<file path="src/rtl/ex_mem_skid_pkg.sv">
// Shared constants for the EX/MEM skid register: bubble field values and memory-op codes.
package ex_mem_skid_pkg;

  localparam int   NOP_REG_ADDR = 0;
  localparam logic WR_ENABLE    = 1'b1;
  localparam logic WR_DISABLE   = 1'b0;
  localparam int   ZERO_WORD    = 0;

  localparam int MEMOP_NONE  = 0;
  localparam int MEMOP_LOAD  = 1;
  localparam int MEMOP_STORE = 2;

  function automatic int pay_width(input int addr_w, input int data_w, input int memop_w);
    return addr_w + 1 + data_w + memop_w + data_w;
  endfunction

endpackage

</file>
<file path="src/rtl/ex_mem_slot.sv">
// One payload slot: a valid bit plus a payload register.
// The payload register returns to the bubble pattern whenever the slot is emptied.
module ex_mem_slot #(
  parameter int             W      = 8,
  parameter logic [W-1:0]   BUBBLE = '0
) (
  input  logic         clk,
  input  logic         rst,
  input  logic         load,
  input  logic         clear,
  input  logic [W-1:0] d,
  output logic         valid,
  output logic [W-1:0] q
);

  // Clear wins over load so a flush always drops the incoming entry.
  always_ff @(posedge clk or posedge rst) begin
    if (rst) begin
      valid <= 1'b0;
      q     <= BUBBLE;
    end else if (clear) begin
      valid <= 1'b0;
      q     <= BUBBLE;
    end else if (load) begin
      valid <= 1'b1;
      q     <= d;
    end
  end

endmodule

</file>
<file path="src/rtl/ex_mem_skid.sv">
// EX/MEM pipeline register with valid/ready handshake, optional two-entry skid buffer,
// synchronous flush and a saturating stall counter.
module ex_mem_skid
  import ex_mem_skid_pkg::*;
#(
  parameter int DATA_W  = 32,
  parameter int ADDR_W  = 5,
  parameter int MEMOP_W = 4,
  parameter int SKID    = 1,
  parameter int CNT_W   = 16
) (
  input  logic               clk,
  input  logic               rst,
  input  logic               flush,
  input  logic               ex_valid,
  output logic               ex_ready,
  input  logic [ADDR_W-1:0]  ex_des_addr,
  input  logic               ex_des_exist,
  input  logic [DATA_W-1:0]  ex_des_data,
  input  logic [MEMOP_W-1:0] ex_memop,
  input  logic [DATA_W-1:0]  ex_mem_addr,
  output logic               mem_valid,
  input  logic               mem_ready,
  output logic [ADDR_W-1:0]  mem_des_addr,
  output logic               mem_des_exist,
  output logic [DATA_W-1:0]  mem_des_data,
  output logic [MEMOP_W-1:0] mem_memop,
  output logic [DATA_W-1:0]  mem_mem_addr,
  output logic [1:0]         occupancy,
  output logic [CNT_W-1:0]   stall_cnt
);

  localparam int PAY_W = pay_width(ADDR_W, DATA_W, MEMOP_W);
  localparam logic [PAY_W-1:0] BUBBLE = {ADDR_W'(NOP_REG_ADDR), WR_DISABLE, DATA_W'(ZERO_WORD),
                                         MEMOP_W'(MEMOP_NONE), DATA_W'(ZERO_WORD)};

  logic [PAY_W-1:0] ex_pay;
  logic [PAY_W-1:0] h_d;
  logic [PAY_W-1:0] h_q;
  logic [PAY_W-1:0] s_q;
  logic             h_full;
  logic             s_full;
  logic             h_load;
  logic             h_clear;
  logic             s_load;
  logic             s_clear;
  logic             accept;
  logic             pop;

  assign ex_pay = {ex_des_addr, ex_des_exist, ex_des_data, ex_memop, ex_mem_addr};
  assign accept = ex_valid & ex_ready & ~flush;
  assign pop    = h_full & mem_ready;

  // Slot control; in skid mode ex_ready=0 whenever S is full, so pop-while-S-full never sees an accept.
  always_comb begin
    h_load  = 1'b0;
    h_clear = 1'b0;
    s_load  = 1'b0;
    s_clear = 1'b0;
    h_d     = ex_pay;
    if (flush) begin
      h_clear = 1'b1;
      s_clear = 1'b1;
    end else if (SKID != 0) begin
      if (pop && s_full) begin
        h_load  = 1'b1;
        h_d     = s_q;
        s_clear = 1'b1;
      end else if (accept && (!h_full || pop)) begin
        h_load = 1'b1;
      end else if (accept) begin
        s_load = 1'b1;
      end else if (pop) begin
        h_clear = 1'b1;
      end
    end else begin
      if (accept) begin
        h_load = 1'b1;
      end else if (pop) begin
        h_clear = 1'b1;
      end
    end
  end

  ex_mem_slot #(.W(PAY_W), .BUBBLE(BUBBLE)) u_head (
    .clk   (clk),
    .rst   (rst),
    .load  (h_load),
    .clear (h_clear),
    .d     (h_d),
    .valid (h_full),
    .q     (h_q)
  );

  generate
    if (SKID != 0) begin : g_skid
      ex_mem_slot #(.W(PAY_W), .BUBBLE(BUBBLE)) u_skid (
        .clk   (clk),
        .rst   (rst),
        .load  (s_load),
        .clear (s_clear),
        .d     (ex_pay),
        .valid (s_full),
        .q     (s_q)
      );
      assign ex_ready = ~s_full;
    end else begin : g_single
      logic unused_s_ctrl;
      assign unused_s_ctrl = &{1'b0, s_load, s_clear};
      assign s_full        = 1'b0;
      assign s_q           = BUBBLE;
      assign ex_ready      = ~h_full | mem_ready;
    end
  endgenerate

  assign mem_valid = h_full;
  assign {mem_des_addr, mem_des_exist, mem_des_data, mem_memop, mem_mem_addr} = h_q;
  assign occupancy = {1'b0, h_full} + {1'b0, s_full};

  // Counts refused offers from EX; sticks at all-ones until reset.
  always_ff @(posedge clk or posedge rst) begin
    if (rst) begin
      stall_cnt <= '0;
    end else if (ex_valid && !ex_ready && !flush && !(&stall_cnt)) begin
      stall_cnt <= stall_cnt + CNT_W'(1);
    end
  end

endmodule

</file>
<file path="config.mk">
export PLATFORM = ihp-sg13g2
export DESIGN_NAME = ex_mem_skid
export DESIGN_NICKNAME = d
export VERILOG_FILES = /design/src/rtl/ex_mem_skid_pkg.sv /design/src/rtl/ex_mem_slot.sv /design/src/rtl/ex_mem_skid.sv
export SDC_FILE = /design/constraint.sdc
export NUM_CORES = 1
export LEC_CHECK = 0
export CAP_MARGIN = 20
export CORE_MARGIN = 24
export CORE_UTILIZATION = 46
export CTS_CLUSTER_DIAMETER = 80
export DETAILED_ROUTE_END_ITERATION = 8
export DONT_BUFFER_PORTS = 1
export HOLD_SLACK_MARGIN = 0.12
export SYNTH_ARGS = -nofsm -noshare
export SYNTH_HDL_FRONTEND = slang
export SYNTH_SLANG_ARGS = --single-unit
</file>
<file path="constraint.sdc">
create_clock -name clk -period 7.7 [get_ports clk]
set_clock_uncertainty 0.15 [all_clocks]
set_input_delay 1.925 -clock clk [delete_from_list [all_inputs] [get_ports clk]]
set_output_delay 1.925 -clock clk [all_outputs]
set_load 0.03 [all_outputs]
</file>
==> flow_summary.toml, run 1 <==
[placement]
routabilityCongestion = 0.543
place_hpwl_microns = 22100
port-buffer-count = 0

[hold_path]
hp-class = "flip-flop to flip-flop"

[layout]
multi_input_area_sq_um = 4870
syn_to_final_growth_pct = 12.2
antenna_cells = 0
fin_nets = 916
drive_gt1_frac = 0.0606
seq_area_sq_um = 8130
fillers = 1501

[setup_path]
path_cells = "nand2b_1 -> a221oi_1 -> buf_1 -> buf_1 -> buf_1 -> buf_1 -> o21ai_1 -> o21ai_1"
worstPathRequired_ps = 7780
cp_common_cell = "buf_1"
worstSetupPathType = "input port to flip-flop"
crit_fanout = 8
slowest_stage = "a221oi_1"
end_kind = "flip-flop"
critPathLaunchType = "input port"
cpPeakStageDelay_ps = 430
cp.arrival_ps = 3440

[global_route]
grt_overflow_total = 0
grt_pass1_wl_microns = 42200
grt_pass1_vias = 5823
grt_antenna_before_repair = 0
grt_max_degree = 82
grt_util_all_layers = 0.0764

[timing]
setup_viol = 0
drv_fanout = 1
period_needed_ps = 3360
rsz0062_at_grt = "false"
clock.fmax_mhz = 298
tns_ps = 0
fin_crit_sh = 0.436
slew_viol_final = 0
hold_slack_ps = 157
worst_pin_slew_ps = 494
relSlewSlack = 0.803
hold_viol = 0

[yosys]
syn_area_sq_um = 13600
synth_nets = 833
synth-seq-cells = 166
syn_avg_cell_area_sq_um = 18.1
ys_types = 29
synthCells = 754
ys_warn_count = 1
synth_seq_area_share = 0.597

[route]
drt-initial-drc-count = 239
vias = 5696
drtAntennaViolNets = 0
drt-vias-per-instance = 6.77
routed_wl_microns = 28300
firstDrtPassIters = 4
drc_errors = 0
avgRoutedWirePerCell_microns = 33.7

[die]
die_h_microns = 220
fp.dieW_microns = 220
fp.dieArea_sq_um = 48400
fp.coreArea_sq_um = 28600
ios = 173
initial_core_util = 0.477
taps = 0
rows = 44

[flow_run]
maxCapViolCount = 0

[power_and_ir_drop]
vdd_ir_drop_max_v = 0.00306
power.density_nw_per_um2 = 148
p_leak_uw = 0.936

[clock_network]
clk_latency_ps = 370
clkSlewWorstSetupHoldPaths_ps = 30
cts_tree = "done"
cts_resized = 0
clockBufferDepth = 3
cts_setup_buffers = 0
ctsHoldBuffers = 0
cts-buffers-inserted = 49
cts_max_level = 5
root_buffer = "buf_8"
cts_num_sinks = 166

[run_status]
violations = "max-fanout violations"
outcome = "finished, violations left"
-- routing by layer --
| metal | GRT usage | routed length (microns) |
|---|---|---|
| Metal2 | 0.187 | 14900 |
| Metal3 | 0.123 | 12800 |
| Metal4 | 0.00282 | 611 |
| Metal5 | 0 | 6 |
-- critical path: cells and delay by family --
family	cells	cell delay, ps
buffers and inverters	4	820
AND/OR/NAND/NOR	1	80
AO/OA/AOI/OAI	3	630
-- synthesized netlist by cell type, drive strengths merged --
| cell | n | area (sq um) |
|---|---|---|
| mux2 | 1 | 18.1 |
| and4 | 1 | 14.5 |
| or2 | 1 | 9.07 |
| nand2b | 2 | 18.1 |
| a22oi | 1 | 10.8 |
| buf | 61 | 548 |
| xnor2 | 5 | 72.6 |
| nand3b | 1 | 12.7 |
| nand3 | 5 | 45.4 |
| dfrbpq | 166 | 8130 |
| nand2 | 79 | 573 |
| a221oi | 1 | 14.5 |
| nor3 | 81 | 749 |
| a21o | 75 | 953 |
| and2 | 77 | 699 |
| inv | 13 | 70.8 |
| nor2 | 11 | 79.8 |
| and3 | 1 | 12.7 |
| or4 | 1 | 14.5 |
| a21oi | 9 | 81.6 |
| o21ai | 150 | 1360 |
| nand4 | 6 | 65.3 |
| nor4 | 2 | 21.8 |
| xor2 | 2 | 29.0 |
| nor2b | 2 | 18.1 |
-- where the power goes --
group	total, uW	internal (uW)	switching, uW
Combinational	73.3	24.0	49.2
Sequential	1290	1230	63.3
Clock	900	618	281
Total	2270	1870	394
-- area by class of cell --
type | instances | share of cell area
Timing Repair Buffer | 93 | 0.0441
Clock inverter | 6 | 0.00214
Sequential cell | 166 | 0.532
Multi-Input combinational cell | 514 | 0.319
Clock buffer | 49 | 0.0984
Inverter | 13 | 0.00463
-- state kept, by name, summed over array words and instances (netlist names) --
register / flops
u_head.valid: 1
stall_cnt: 16
g_skid.u_skid.valid: 1
u_head.q: 74
g_skid.u_skid.q: 74
-- stage by stage --
step           setup slack [ps]  std cells  instance area (sq um)   util  total power [uW]
6_report                   4340        841                  15300  0.535              2270
3_5_place_dp               3990        786                  13800  0.481              1380
3_3_place_gp               4090        786                  13800  0.481              1380
4_1_cts                    4380        841                  15300  0.535              2280
5_1_grt                    4210        841                  15300  0.535              2330
2_1_floorplan              2590        754                  13600      -              1360
-- final timing paths --
path | cells after the start | from | endpoint | slack (ps)
min in group asynchronous | 1 | rst | u_head.q[37]$_DFFE_PP0P_ | 1670
min reg2reg | 1 | g_skid.u_skid.q[27]$_DFFE_PP0P_ | g_skid.u_skid.q[27]$_DFFE_PP0P_ | 160
min | 1 | g_skid.u_skid.q[27]$_DFFE_PP0P_ | g_skid.u_skid.q[27]$_DFFE_PP0P_ | 160
max | 8 | ex_valid | u_head.q[45]$_DFFE_PP0P_ | 4340
max reg2reg | 8 | u_head.valid$_DFFE_PP0P_ | u_head.q[45]$_DFFE_PP0P_ | 5450
max in group asynchronous | 6 | rst | u_head.q[57]$_DFFE_PP0P_ | 4520
-- logic make-up after synthesis --
family | count (synthesis) | synth area share
AND/OR/NAND/NOR | 270 | 0.171
XOR/XNOR | 7 | 0.00746
AO/OA/AOI/OAI | 236 | 0.178
buffers and inverters | 74 | 0.0454
flip-flops | 166 | 0.597
multiplexers | 1 | 0.00133
-- layout by cell type, fill, tap and decap left out, types with 2 or more instances in the layout --
cell / netlist / routed
buf_1: 25 / 93
a21oi_1: 9 / 9
nor4_1: 2 / 2
and2_1: 77 / 77
nand2_1: 79 / 79
dfrbpq_1: 166 / 166
o21ai_1: 150 / 150
nor3_2: 2 / 2
buf_16: 0 / 16
nor2b_1: 2 / 2
xnor2_1: 5 / 5
nand3_1: 5 / 5
a21o_1: 75 / 75
nand4_1: 6 / 6
buf_8: 2 / 33
inv_1: 13 / 19
xor2_1: 2 / 2
nand2b_1: 2 / 2
nor2_1: 11 / 11
nor3_1: 79 / 79
No activity file was read; power rests on OpenSTA's default activity.
==> run 2, diff against run 1 <==
--- a/config.mk
+++ b/config.mk
@@ -5,6 +5,7 @@
 export SDC_FILE = /design/constraint.sdc
 export NUM_CORES = 1
 export LEC_CHECK = 0
+export ABC_AREA = 1
 export CAP_MARGIN = 20
 export CORE_MARGIN = 24
 export CORE_UTILIZATION = 46
@@ -12,6 +13,7 @@
 export DETAILED_ROUTE_END_ITERATION = 8
 export DONT_BUFFER_PORTS = 1
 export HOLD_SLACK_MARGIN = 0.12
+export PLACE_DENSITY = 0.66
 export SYNTH_ARGS = -nofsm -noshare
 export SYNTH_HDL_FRONTEND = slang
 export SYNTH_SLANG_ARGS = --single-unit
==> constraint.sdc (replaced) <==
create_clock -name clk -period 2.8 [get_ports clk]
set_clock_uncertainty 0.15 [all_clocks]
set_input_delay 0.7 -clock clk [delete_from_list [all_inputs] [get_ports clk]]
set_output_delay 0.7 -clock clk [all_outputs]
set_load 0.03 [all_outputs]
==> flow_summary.toml, run 2 <==
[run_status]
outcome = "finished, violations left"
violations = "max-fanout violations"

[setup_path]
critPathBufInv = 1
crit_family = "simple AND/OR/NAND/NOR gates"
slowest_stage = "dfrbpq_1"
path_cells = "nand2_2 -> nor3_2 -> nand4_1 -> nor3_2 -> nand3_1 -> nor3_2 -> nand3_1 -> nand2_2 -> buf_1 -> nand2_2 -> nand2_2"
worstPathRequired_ps = 2890
end_kind = "flip-flop"
crit_fanout = 8
critPathLaunchType = "flip-flop"
cp_common_cell = "nand2_2"
cpPeakStageDelay_ps = 320
cp.arrival_ps = 2410
worstSetupPathType = "flip-flop to flip-flop"

[clock_network]
clk_latency_ps = 380
ctsHoldBuffers = 0
root_buffer = "buf_8"
cts-buffers-inserted = 49
cts_max_level = 5
cts_resized = 0
clkSlewWorstSetupHoldPaths_ps = 30
cts_num_sinks = 166
clockBufferDepth = 3
cts_tree = "done"
cts_setup_buffers = 0

[global_route]
busiest_layer = "Metal2"
grt_antenna_before_repair = 0
grt_overflow_total = 0
grt_use_metal3 = 0.123
grt_pass1_vias = 6384
grt_use_metal4 = 0
grtUsagemetal2 = 0.194
grt_pass1_wl_microns = 44800
grt_util_all_layers = 0.0772
grt_max_degree = 17

[timing]
relSlewSlack = 0.805
slew_viol_final = 0
tns_ps = 0
rsz0062_at_grt = "false"
clock.fmax_mhz = 432
setup_viol = 0
hold_viol = 0
fin_crit_sh = 0.826
drv_fanout = 1
setup_ws_ps = 486
worst_pin_slew_ps = 490
period_needed_ps = 2310

[layout]
drive_gt1_frac = 0.0845
reg.largest.list = "g_skid.u_skid.q: 74 flops, u_head.q: 74 flops, stall_cnt: 16 flops"
antenna_cells = 0
postLayoutCoreUtil = 0.543
final_common_cell = "inv_1"
stdcell_count = 1042
syn_to_final_growth_pct = 14.2
layout_common_cells = "inv_1, nand2_1, dfrbpq_1, o21ai_1, buf_1"
fin_nets = 1117

[route]
routed_wl_microns = 29500
vias = 6113
wl_metal2_microns = 16000
drc_errors = 0
metal4WireLength_microns = 650
drt-initial-drc-count = 252
metal3_length_microns = 12900
firstDrtPassIters = 4
avgRoutedWirePerCell_microns = 28.3
drt-vias-per-instance = 5.87
drtAntennaViolNets = 0

[flow_run]
maxCapViolCount = 0

[die]
taps = 0
initial_core_util = 0.476
fp.dieArea_sq_um = 50000
die_h_microns = 224
fp.dieW_microns = 224
rows = 45
fp.coreArea_sq_um = 29800
ios = 173

[placement]
dp_cells = 987
dp_worst_setup_slack_ps = 482
port-buffer-count = 0
place_hpwl_microns = 23000
routabilityCongestion = 0.517

[power_and_ir_drop]
power.density_nw_per_um2 = 400
vdd_ir_drop_max_v = 0.00787
p_leak_uw = 0.936

[yosys]
synth-seq-cells = 166
synth_commonest_cells = "inv_1, nand2_1, dfrbpq_1, o21ai_1, nand3_1"
synth_top_flop_cell = "dfrbpq_1"
synth_area_leaders = "dfrbpq_1, o21ai_1, nand2_1, inv_1, nand3_1"
synth_top_area_frac = 0.574
syn_area_sq_um = 14200
ys_warn_count = 1
synth_top_area_cell = "dfrbpq_1"
synth_seq_area_share = 0.574
syn_avg_cell_area_sq_um = 15.3
synth_nets = 1008
ys_types = 19
synthCells = 929

[hold_path]
hp-class = "flip-flop to flip-flop"
[run 2: changes by cell type in the layout (fill, tap and decap cells not counted), moves of 8 or more]
cell / before / now
a21o_1: 75 / 0
and2_1: 77 / 1
buf_2: 0 / 8
inv_1: 19 / 173
nand2_1: 79 / 168
nand2_2: 0 / 22
nand2b_1: 2 / 75
nand3_1: 5 / 92
nor3_1: 79 / 2
[run 2: per-layer routing]
metal   vias up  part of all wire
Metal1     3238                 -
Metal2     2782              0.54
Metal3       93              0.44
Metal4        0             0.022
Metal5        -                 0
[run 2: report_power, final]
| group | internal, uW | switching (uW) |
|---|---|---|
| clock | 1700 | 767 |
| combinational | 123 | 216 |
| sequential | 3450 | 226 |
| total | 5270 | 1210 |
[run 2: worst register-to-register path, stage delays in order, from the launching register on]
cell,delay (ps)
dfrbpq_1,320
nand2_2,120
nor3_2,140
nand4_1,280
nor3_2,190
nand3_1,220
nor3_2,140
nand3_1,140
nand2_2,120
buf_1,250
nand2_2,90
nand2_2,40
[run 2: metrics by stage]
step / hold WS, ps / cell area, sq um / total power, uW
after global routing: 151 / 16200 / 6700
after global placement: 125 / 14600 / 4040
final: 134 / 16200 / 6480
after CTS: 138 / 16200 / 6530
after floorplan: 116 / 14200 / 3910
after detailed placement: 129 / 14600 / 4050
[run 2: path summary, 6_finish.rpt]
check	startpoint	to	slack [ps]	cells past startpoint
min in group asynchronous	rst	g_skid.u_skid.q[32]$_DFFE_PP0P_	350	1
hold / removal	g_skid.u_skid.q[36]$_DFFE_PP0P_	g_skid.u_skid.q[36]$_DFFE_PP0P_	130	2
setup reg to reg	stall_cnt[0]$_DFFE_PP0P_	stall_cnt[7]$_DFFE_PP0P_	490	11
hold reg to reg	g_skid.u_skid.q[36]$_DFFE_PP0P_	g_skid.u_skid.q[36]$_DFFE_PP0P_	130	2
max in group asynchronous	rst	g_skid.u_skid.q[50]$_DFFE_PP0P_	1450	4
setup / recovery	stall_cnt[0]$_DFFE_PP0P_	stall_cnt[7]$_DFFE_PP0P_	490	11
[run 2: cell families after synthesis]
| kind of cell | count (synthesis) | synth area share |
|---|---|---|
| compound gates | 156 | 0.0998 |
| xor+xnor | 8 | 0.00819 |
| simple gates | 377 | 0.223 |
| flops | 166 | 0.574 |
| buf+inv | 222 | 0.0949 |
[run 2: layout make-up]
| class | instances | area (sq um) |
|---|---|---|
| fill | 1678 | 13600 |
| sequential | 166 | 8130 |
| multi-input combinational | 541 | 4700 |
| clock buffer | 49 | 1500 |
| inverter | 168 | 916 |
| timing repair buffer | 112 | 900 |
| clock inverter | 6 | 32.7 |
==> run 3, diff against run 2 <==
--- a/config.mk
+++ b/config.mk
@@ -13,7 +13,6 @@
 export DETAILED_ROUTE_END_ITERATION = 8
 export DONT_BUFFER_PORTS = 1
 export HOLD_SLACK_MARGIN = 0.12
-export PLACE_DENSITY = 0.66
 export SYNTH_ARGS = -nofsm -noshare
 export SYNTH_HDL_FRONTEND = slang
 export SYNTH_SLANG_ARGS = --single-unit
==> constraint.sdc (replaced) <==
create_clock -name clk -period 2.3 [get_ports clk]
set_clock_uncertainty 0.15 [all_clocks]
set_input_delay 0.575 -clock clk [delete_from_list [all_inputs] [get_ports clk]]
set_output_delay 0.575 -clock clk [all_outputs]
set_load 0.03 [all_outputs]
==> flow_summary.toml, run 3 (same netlist as run 2, synthesis figures left out) <==
[global_route]
grt_antenna_before_repair = 0
grt_use_metal3 = 0.126
grt_util_all_layers = 0.0782
busiest_layer = "Metal2"
grt_overflow_total = 0
grt_pass1_vias = 6609
grtUsagemetal2 = 0.189
grt_use_metal4 = 0.00456
grt_max_degree = 17
grt_pass1_wl_microns = 45700

[setup_path]
cpPeakStageDelay_ps = 230
crit_fanout = 8
cp.arrival_ps = 2140
end_kind = "flip-flop"
worstPathRequired_ps = 2420
r2r_start = "stall_cnt[0]$_DFFE_PP0P_"
r2r_cells = 11
r2r-end = "stall_cnt[3]$_DFFE_PP0P_"
crit_family = "simple AND/OR/NAND/NOR gates"
slowest_stage = "nand3_1"
path_cells = "nand2_2 -> nor3_2 -> nand4_1 -> nor3_2 -> nand3_1 -> nor3_2 -> nand3_1 -> buf_1 -> buf_1 -> nand3_1 -> nand2_2"
worstSetupPathType = "flip-flop to flip-flop"
reg2reg_setup_slack_ps = 270
critPathBufInv = 2
critPathLaunchType = "flip-flop"

[die]
die_h_microns = 224
fp.coreArea_sq_um = 29800
rows = 45
fp.dieW_microns = 224
initial_core_util = 0.476
fp.dieArea_sq_um = 50000
ios = 173
taps = 0

[route]
drt-vias-per-instance = 5.73
drt-initial-drc-count = 296
drtAntennaViolNets = 0
drc_errors = 0
firstDrtPassIters = 4
avgRoutedWirePerCell_microns = 27.6
vias = 6155
routed_wl_microns = 29700

[placement]
dp_worst_setup_slack_ps = 239
placed_area_sq_um = 14700
routabilityCongestion = 0.526
port-buffer-count = 0
place_hpwl_microns = 22900

[layout]
fillers = 1652
final_common_cell = "inv_1"
postLayoutCoreUtil = 0.556
drive_gt1_frac = 0.0828
stdcell_area_sq_um = 16600
reg.largest.list = "g_skid.u_skid.q: 74 flops, u_head.q: 74 flops, stall_cnt: 16 flops"
fin_nets = 1150
layout_common_cells = "inv_1, nand2_1, dfrbpq_1, o21ai_1, buf_1"
antenna_cells = 0
syn_to_final_growth_pct = 16.9

[timing]
period_needed_ps = 2030
hold_slack_ps = 136
clock.fmax_mhz = 494
rsz0062_at_grt = "false"
hold_viol = 0
slew_viol_final = 0
worst_pin_slew_ps = 370
fin_crit_sh = 0.881
setup_viol = 0
tns_ps = 0
drv_fanout = 1
setup_ws_ps = 274
relSlewSlack = 0.852

[clock_network]
cts-buffers-inserted = 49
cts_tree = "done"
root_buffer = "buf_8"
clockBufferDepth = 3
cts_max_level = 5
clkSlewWorstSetupHoldPaths_ps = 30
clk_latency_ps = 380
cts_num_sinks = 166

[hold_path]
hold_depth = 2
hp-start = "g_skid.u_skid.q[51]$_DFFE_PP0P_"
min_to = "g_skid.u_skid.q[51]$_DFFE_PP0P_"
hp-class = "flip-flop to flip-flop"

[power_and_ir_drop]
p_leak_uw = 0.920
power.density_nw_per_um2 = 479
vdd_ir_drop_max_v = 0.00499

[flow_run]
maxCapViolCount = 0

[run_status]
outcome = "finished, violations left"
violations = "max-fanout violations"
-- run 3: changes by cell type in the layout (fill, tap and decap cells not counted), sizes merged --
cell         before  now
buf             161  173
dlygate4sd3       0   21
-- run 3: tightest hold or removal path: stages (launching register included) --
cell and delay [ps]:
dfrbpq_1 170, nand2_1 40, o21ai_1 40
-- run 3: layout make-up --
cell class,count,area (sq um),area share
Sequential cell,166,8130,0.491
Multi-Input combinational cell,541,4700,0.283
Clock buffer,49,1500,0.0908
Timing Repair Buffer,145,1290,0.0777
Inverter,168,920,0.0555
Clock inverter,6,32.7,0.00197
-- run 3: how the worst max path moves through the flow --
stage                                   from                       end  slack (ps)  depth (start not counted)
detailed placement  stall_cnt[0]$_DFFE_PP0P_  stall_cnt[3]$_DFFE_PP0P_         240                         11
global placement    stall_cnt[0]$_DFFE_PP0P_  stall_cnt[3]$_DFFE_PP0P_         270                         11
CTS                 stall_cnt[0]$_DFFE_PP0P_  stall_cnt[3]$_DFFE_PP0P_         220                         11
floorplan           stall_cnt[0]$_DFFE_PP0P_  stall_cnt[5]$_DFFE_PP0P_         410                         12
finish              stall_cnt[0]$_DFFE_PP0P_  stall_cnt[3]$_DFFE_PP0P_         270                         11
global route        stall_cnt[0]$_DFFE_PP0P_  stall_cnt[3]$_DFFE_PP0P_          40                         11
-- run 3: what timing repair did --
item / 4_1_cts / 5_1_grt
gates resized for setup: 0 / 1
setup buffers: 0 / 0
endpoints found under the hold margin: 0 / 21
setup endpoints to repair: 0 / 1
hold buffers: 0 / 21
-- run 3: per-layer routing --
metal   routed length [microns]  vias to the layer above
Metal1                        -                     3316
Metal2                    16100                     2764
Metal3                    12900                       73
Metal4                      651                        2
Metal5                        0                        -
-- run 3: through the flow --
step	power (uW)	cells
floorplan	4750	929
global placement	4920	999
detailed placement	4940	999
CTS	7960	1054
global route	8200	1075
finish	7940	1075
-- run 3: power breakdown --
| group | internal [uW] | switching [uW] |
|---|---|---|
| sequential | 4200 | 243 |
| combinational | 173 | 305 |
| clock | 2070 | 951 |
| total | 6440 | 1500 |
